**config.mk**
```make
export PLATFORM = asap7
export DESIGN_NAME = cbya_seq_sub
export DESIGN_NICKNAME = d
export VERILOG_FILES = /design/src/rtl/cbya_seq_sub.sv
export SDC_FILE = /design/constraint.sdc
export NUM_CORES = 1
export LEC_CHECK = 0
export BUFFER_PORTS_ARGS = -buffer_cell BUFx4_ASAP7_75t_R
export CORE_MARGIN = 1
export CORE_UTILIZATION = 29
export CORNER = BC
export CTS_CLUSTER_DIAMETER = 10
export CTS_CLUSTER_SIZE = 14
export DETAILED_ROUTE_END_ITERATION = 8
export SLEW_MARGIN = 40
export SYNTH_ARGS = -nofsm -noshare
export SYNTH_HDL_FRONTEND = slang
export SYNTH_SLANG_ARGS = --single-unit
export TNS_END_PERCENT = 20
```
**constraint.sdc**
```tcl
# times in ps, capacitances in fF
create_clock -name clk -period 751 [get_ports clk]
set_input_delay 225.3 -clock clk [delete_from_list [all_inputs] [get_ports clk]]
set_output_delay 225.3 -clock clk [all_outputs]
set_load 10 [all_outputs]
```
**src/rtl/cbya_seq_sub.sv**
```systemverilog
// cbya_seq_sub: multi-cycle carry-bypass subtractor.
// Computes diff = a - b (mod 2^WIDTH) as a + ~b + 1, one 8-bit carry-bypass
// block per clock, least-significant block first. A single carry register
// links consecutive blocks. Operands are latched on accept; the result is
// held in DONE until the downstream handshake completes.
//
// Ports:
//   clk, rst            clock (rising edge), asynchronous active-high reset
//   in_valid/in_ready   operand handshake; a (minuend), b (subtrahend)
//   out_valid/out_ready result handshake
//   diff                a - b modulo 2^WIDTH
//   borrow_out          1 when a < b (unsigned)
//   overflow            signed two's-complement overflow
//   bypass_cnt          blocks whose carry took the bypass path
//
// Build option: define CBYA_SUB_BYPASS_STAT_EN to enable the bypass_cnt
// statistic; otherwise bypass_cnt is tied to 0.
//
// WIDTH must be a multiple of 8 and at least 8.
//
// state  | meaning
// S_IDLE | waiting for operands, in_ready = 1
// S_RUN  | processing block idx, one block per cycle
// S_DONE | result valid, waiting for out_ready

module cbya_seq_sub #(
  parameter int WIDTH = 32
) (
  input  logic                     clk,
  input  logic                     rst,
  input  logic                     in_valid,
  output logic                     in_ready,
  input  logic [WIDTH-1:0]         a,
  input  logic [WIDTH-1:0]         b,
  output logic                     out_valid,
  input  logic                     out_ready,
  output logic [WIDTH-1:0]         diff,
  output logic                     borrow_out,
  output logic                     overflow,
  output logic [$clog2(WIDTH/8):0] bypass_cnt
);

  localparam int N  = WIDTH / 8;
  localparam int IW = (N > 1) ? $clog2(N) : 1;
  localparam int CW = $clog2(N) + 1;

  typedef enum logic [1:0] {S_IDLE, S_RUN, S_DONE} state_t;

  state_t           state;
  logic [WIDTH-1:0] a_q;
  logic [WIDTH-1:0] b_q;
  logic [IW-1:0]    idx;
  logic             carry;

  logic [7:0] a_sl;
  logic [7:0] nb_sl;
  logic [7:0] sum;
  logic       rc;
  logic       byp;
  logic       cout;

  // One carry-bypass block on slice idx of the latched operands.
  // When every propagate bit is set the ripple carry equals carry_in anyway;
  // the bypass mux just gives the carry a short path.
  always_comb begin
    a_sl      = a_q[{idx, 3'b000} +: 8];
    nb_sl     = ~b_q[{idx, 3'b000} +: 8];
    {rc, sum} = 9'(a_sl) + 9'(nb_sl) + 9'(carry);
    byp       = &(a_sl ^ nb_sl);
    cout      = byp ? carry : rc;
  end

  always_ff @(posedge clk or posedge rst) begin
    if (rst) begin
      state      <= S_IDLE;
      in_ready   <= 1'b1;
      out_valid  <= 1'b0;
      diff       <= '0;
      borrow_out <= 1'b0;
      overflow   <= 1'b0;
      idx        <= '0;
      carry      <= 1'b1;
      a_q        <= '0;
      b_q        <= '0;
    end else begin
      case (state)
        S_IDLE: begin
          if (in_valid && in_ready) begin
            a_q      <= a;
            b_q      <= b;
            idx      <= '0;
            carry    <= 1'b1;
            in_ready <= 1'b0;
            state    <= S_RUN;
          end
        end
        S_RUN: begin
          diff[{idx, 3'b000} +: 8] <= sum;
          carry                    <= cout;
          if (idx == IW'(N - 1)) begin
            // sum[7] is the final diff MSB being written this cycle.
            borrow_out <= ~cout;
            overflow   <= (a_q[WIDTH-1] ^ b_q[WIDTH-1]) & (sum[7] ^ a_q[WIDTH-1]);
            out_valid  <= 1'b1;
            state      <= S_DONE;
          end else begin
            idx <= idx + IW'(1);
          end
        end
        S_DONE: begin
          if (out_ready) begin
            out_valid <= 1'b0;
            in_ready  <= 1'b1;
            state     <= S_IDLE;
          end
        end
        default: begin
          out_valid <= 1'b0;
          in_ready  <= 1'b1;
          state     <= S_IDLE;
        end
      endcase
    end
  end

`ifdef CBYA_SUB_BYPASS_STAT_EN
  logic [CW-1:0] cnt;

  always_ff @(posedge clk or posedge rst) begin
    if (rst) begin
      cnt <= '0;
    end else if (state == S_IDLE && in_valid && in_ready) begin
      cnt <= '0;
    end else if (state == S_RUN && byp) begin
      cnt <= cnt + CW'(1);
    end
  end

  assign bypass_cnt = cnt;
`else
  assign bypass_cnt = '0;
`endif

endmodule

```
* Word level (Yosys, flattened, before mapping) *
Cells that the tools add are included.

word-level totals
  bits in registers = 105
  latch bits = 0
  memory bits (writable) = 0
  memory bits (read-only) = 0
  input bits = 68
  output and inout port bits = 39
  word-level logic and storage cells = 61
  memories kept = 0

operators by class
  add/sub/neg operators = 4
  $mul = 0
  div/mod/pow operators = 0
  $lt $le $gt $ge = 0
  equal/unequal tests = 7
  shift-type cells = 4
  mux-type cells = 17
  bitwise operators = 8
  reductions and logical operators = 11

operators by type and width
  kind                    number
  $shiftx 32x6->8         2
  $bwmux 32               1
  $shift 8x7->32 const A  1
  $shiftx 8x7->32         1
  $reduce_and 3->1        4
  $mux 2                  5
  $add 8x8->9             1
  $add 9x1->9             1
  $ne 2x2->1 const B      4
  $not 8->8               1
  $reduce_and 8->1        1
  $xor 8x8->8             1
  $neg 5->7               1
  $mux 1                  6
  $pmux 1 s3              2
  $pmux 2 s3              1
  $reduce_and 2->1        3
  $eq 2x2->1 const B      2
  $pmux 2 s2              1
  $not 1->1               3
  $add 2x1->2 const B     1
  $eq 2x1->1 const B      1
  $logic_not 2->1         1
  $pmux 1 s2              1
  other kinds (4)         5

* Longest topological paths before layout *
  word-level depth = 6
  mapped depth = 15
  depth with buffers taken out = 11

* Least setup slack after synthesis *
Ideal clock, no wire load.

  kind = input to register
  from = input in_valid
  to = register a_q[18]
  library setup time = 14.7 ps
  data arrival time = 334.4 ps
  data required time = 736.3 ps
  path slack = 401.9 ps
  stages on the path = 6
  cell sequence = INVx1 -> OR4x1 -> BUFx2 -> BUFx2 -> NAND2x1 -> OA21x2

on the way
  cells in the longest elaborated chain, start to end = 2

ends and longest elaborated chain
  element                            line  RTL
  start: declaration                 31    input logic in_valid,
  $logic_and 1x1->1                  88    if (in_valid && in_ready) begin
  $reduce_and 2->1 (no source line)  n/a
  end signal: assignment             83    a_q <= '0;
  end signal: assignment             89    a_q <= a;
  end: declaration                   50    logic [WIDTH-1:0] a_q;

No other way between the ends.
A chain may end at the register's enable or synchronous reset.

* Worst setup path after layout *
  from = register idx[0]
  to = register diff[14]

on the way
  cells in the longest elaborated chain, start to end = 6

ends and longest elaborated chain
  element                         line  RTL
  start: declaration              52    logic [IW-1:0] idx;
  start signal: assignment        107   idx <= idx + IW'(1);
  $shiftx 32x6->8                 67    nb_sl = ~b_q[{idx, 3'b000} +: 8];
  $not 8->8                       67
  $add 8x8->9                     68    {rc, sum} = 9'(a_sl) + 9'(nb_sl) + 9'(carry);
  $add 9x1->9                     68
  $shiftx 8x7->32                 98    diff[{idx, 3'b000} +: 8] <= sum;
  $bwmux 32 *                     98
  end signal: indexed assignment  98
  end: declaration                37    output logic [WIDTH-1:0] diff,

Mark *: on every way between the ends. The rest lies on a longest branch, timed or not.

==> summary.md <==
| Metric | Value |
|---|---|
| Max Root-Sink Buffers | `2` |
| First-pass detailed-route iteration total | `4` |
| Number of global-route vias before repair | `~5000` |
| Clk slew on worst S/H paths | `around 22 ps` |
| Core area | `between 200 and 300 um^2` |
| R2R cell count | `10` |
| Inserted Clock Buffers | `9` |
| Ant. Diodes | `0` |
| Final instance area | `~100 um^2` |
| Global-route wire length before repair | `2610 um` |
| Synth Register Bits | `between 100 and 150` |
| Hold Crit Start | `borrow_out` |
| Yosys Warn Count | `1` |
| Final Slew Violations | `0` |
| Startpoint types | `flop` |
| Final Wtd Congestion | `between 0.5 and 0.6` |
| DRT iter0 DRCs | `a little under 90` |
| Placed Cells incl. Taps | `862` |
| Relative slew slack | `52.6%` |
| Die Height | `18.8 um` |
| Clock sink count | `roughly 110` |
| Total GRT Usage | `under 10%` |
| Maximum operating frequency | `2270 MHz` |
| Die Area | `between 300 and 400 um^2` |
| Antenna-violating nets left | `0` |
| Final min period | `between 400 and 500 ps` |
| Critical Path AT | `~480 ps` |
| GR Util M3 | `10.3%` |
| Setup Crit Path Kind | `reg2reg` |
| Max rail drop VDD | `about 4300 uV` |
| M2 Use GR | `between 10% and 20%` |
| Starting Density | `29.2%` |
| Period utilization | `58.7%` |
| Ports | `between 100 and 150` |
| WP data required | `slightly below 800 ps` |
| Core Util, Final | `35.9%` |
| # hold bufs at CTS | `0` |
| M4 routed WL | `about 130 um` |
| Pwr Total | `1.58 mW` |
| Post_cts resized | `0` |
| Leakage power | `between 50 and 60 nW` |
| Final wirelength | `between 1500 and 2000 um` |
| Largest net degree at the start of global routing | `56` |
| Setup-failing EPs final | `0` |
| CTS tree | `done` |
| Worst r2r src | `idx[0]` |
| Per-cell routed wire length | `approximately 1.9 um` |
| DR vias | `5364` |
| GRT Residual Overflow | `0` |
| Post-synthesis sequential area ratio | `48.4%` |
| Layout Nets | `around 820` |
| Worst hold stages | `1` |
| Root Driver | `BUFx4` |
| Share of cells above drive strength 1 | `slightly below 40%` |
| IO Port Bufs | `about 100` |
| Number of distinct library cells after synthesis | `38` |
| Post-synthesis average cell area | `approximately 0.15 um^2` |
| Fin Hold WS | `between 40 and 50 ps` |
| Residual DRC | `0` |
| H-tree levels | `3` |
| Crit end category | `flop` |
| Critical path launch point | `idx[0]` |
| Setup Fix Bufs, Post-CTS | `0` |
| Worst skew pair latency | `about 50 ps` |
| # rows | `62` |
| M2 WL | `688 um` |
| PwrDens | `around 16000 nW/um^2` |
| Mapped Cells | `560` |
| Fill cells | `between 1000 and 1500` |
| Max_cap viols | `0` |
| Placement Setup Slack | `303 ps` |
| Most common cell after layout, fill and taps aside | `BUFx4` |
| Post-synthesis async set-or-reset flop share | `100%` |
| Synth Flop Type | `DFFASRHQNx1` |
| Worst-path fanout max | `24` |
| TNS Setup | `0 ps` |
| Actual slew at the worst max-slew pin | `roughly 150 ps` |
| Worst Skew | `4.02 ps` |
| Cell Area, Synth | `82.2 um^2` |
| Placed cell areas | `98.4 um^2` |
| Hpwl dp | `around 1200 um` |
| Grt peak-use layer | `M2` |
| Drt via density | `between 6 and 7` |
| M4 Use GR | `under 10%` |
| Min-Delay Path Class | `reg2reg` |
| Synthesis-to-layout area growth | `22.7%` |
| M3 WL | `741 um` |
| Non-Filler Instances | `881` |
| Die Width | `18.8 um` |
| RSZ-0062 raised after global routing | `no` |
| Status | `finished, final reports clean` |
| Fin worst setup slack | `310 ps` |
| Hold Fails Final Rpt | `0` |
| Commonest non-fill, non-tap cells in the layout | `BUFx4, NAND2x1, DFFASRHQNx1, TIEHIx1, OA21x2` |
==> per-layer routing <==
layer	vias up	part of all wire (%)
M1	2077	-
M2	2952	42
M3	271	45
M4	64	7.5
M5	0	6.2
M6	0	0
M7	-	0
==> final timing paths <==
path	endpoint	slack, ps
max	diff[14]	310
min	borrow_out	40
max reg2reg	diff[14]	310
min reg2reg	borrow_out	40
max in group asynchronous	carry	492
min in group asynchronous	diff[7]	179
==> sequential cells by signal (all words and copies together), names as in the netlist, 2 cells and up <==
signal	flops
b_q	32
idx	2
a_q	32
diff	32
state	2
==> kinds of logic after synthesis <==
group / synth area share, %
and+or+nand+nor: 18.5
AOI/OAI and AO/OA: 23.1
DFF: 48.4
buffers and inverters: 7.48
xor gates and xnor gates: 1.99
adders and majority gates: 0.497
other: 0.106
==> worst max-delay path, stage by stage, from the launching register on <==
cell and delay, ps:
DFFASRHQNx1 101, INVx1 84, OA211x2 60, AO21x1 22, FAx1 28, FAx1 29, AO211x2 22, AND3x1 12
OA21x2 18, XOR2x2 28, OA21x2 17
==> cell usage after synthesis (6+ instances only) <==
| master | n | share of area, % |
|---|---|---|
| AO21x1 | 25 | 2.7 |
| NOR2x1 | 6 | 0.64 |
| OR3x1 | 8 | 0.85 |
| AND3x1 | 6 | 0.64 |
| DFFASRHQNx1 | 105 | 48 |
| INVx1 | 68 | 3.6 |
| OAI21x1 | 9 | 1.3 |
| OA211x2 | 22 | 3.1 |
| OA21x2 | 87 | 11 |
| NAND2x1 | 110 | 12 |
| OR2x2 | 8 | 0.85 |
| BUFx2 | 28 | 2.5 |
| AO211x2 | 9 | 2.6 |
| AND2x2 | 26 | 2.8 |
==> where the power goes <==
part           internal (mW)  switching, mW  total, mW
Combinational          0.483          0.534       1.02
Clock                 0.0428         0.0700      0.113
Sequential             0.368         0.0857      0.453
Total                  0.893          0.690       1.58
==> final cells by class <==
class	count	area, um^2	share of cell area [%]
flip-flops and latches	105	39.8	39.5
multi-input cells	349	36.2	35.9
repair buffers	111	11.9	11.8
tie cells	108	4.72	4.68
well taps	124	3.62	3.58
inverters	69	3.08	3.05
clock buffers	11	1.22	1.21
clock inverters	4	0.335	0.332
Note: power is estimated with default switching activity, not from simulation.
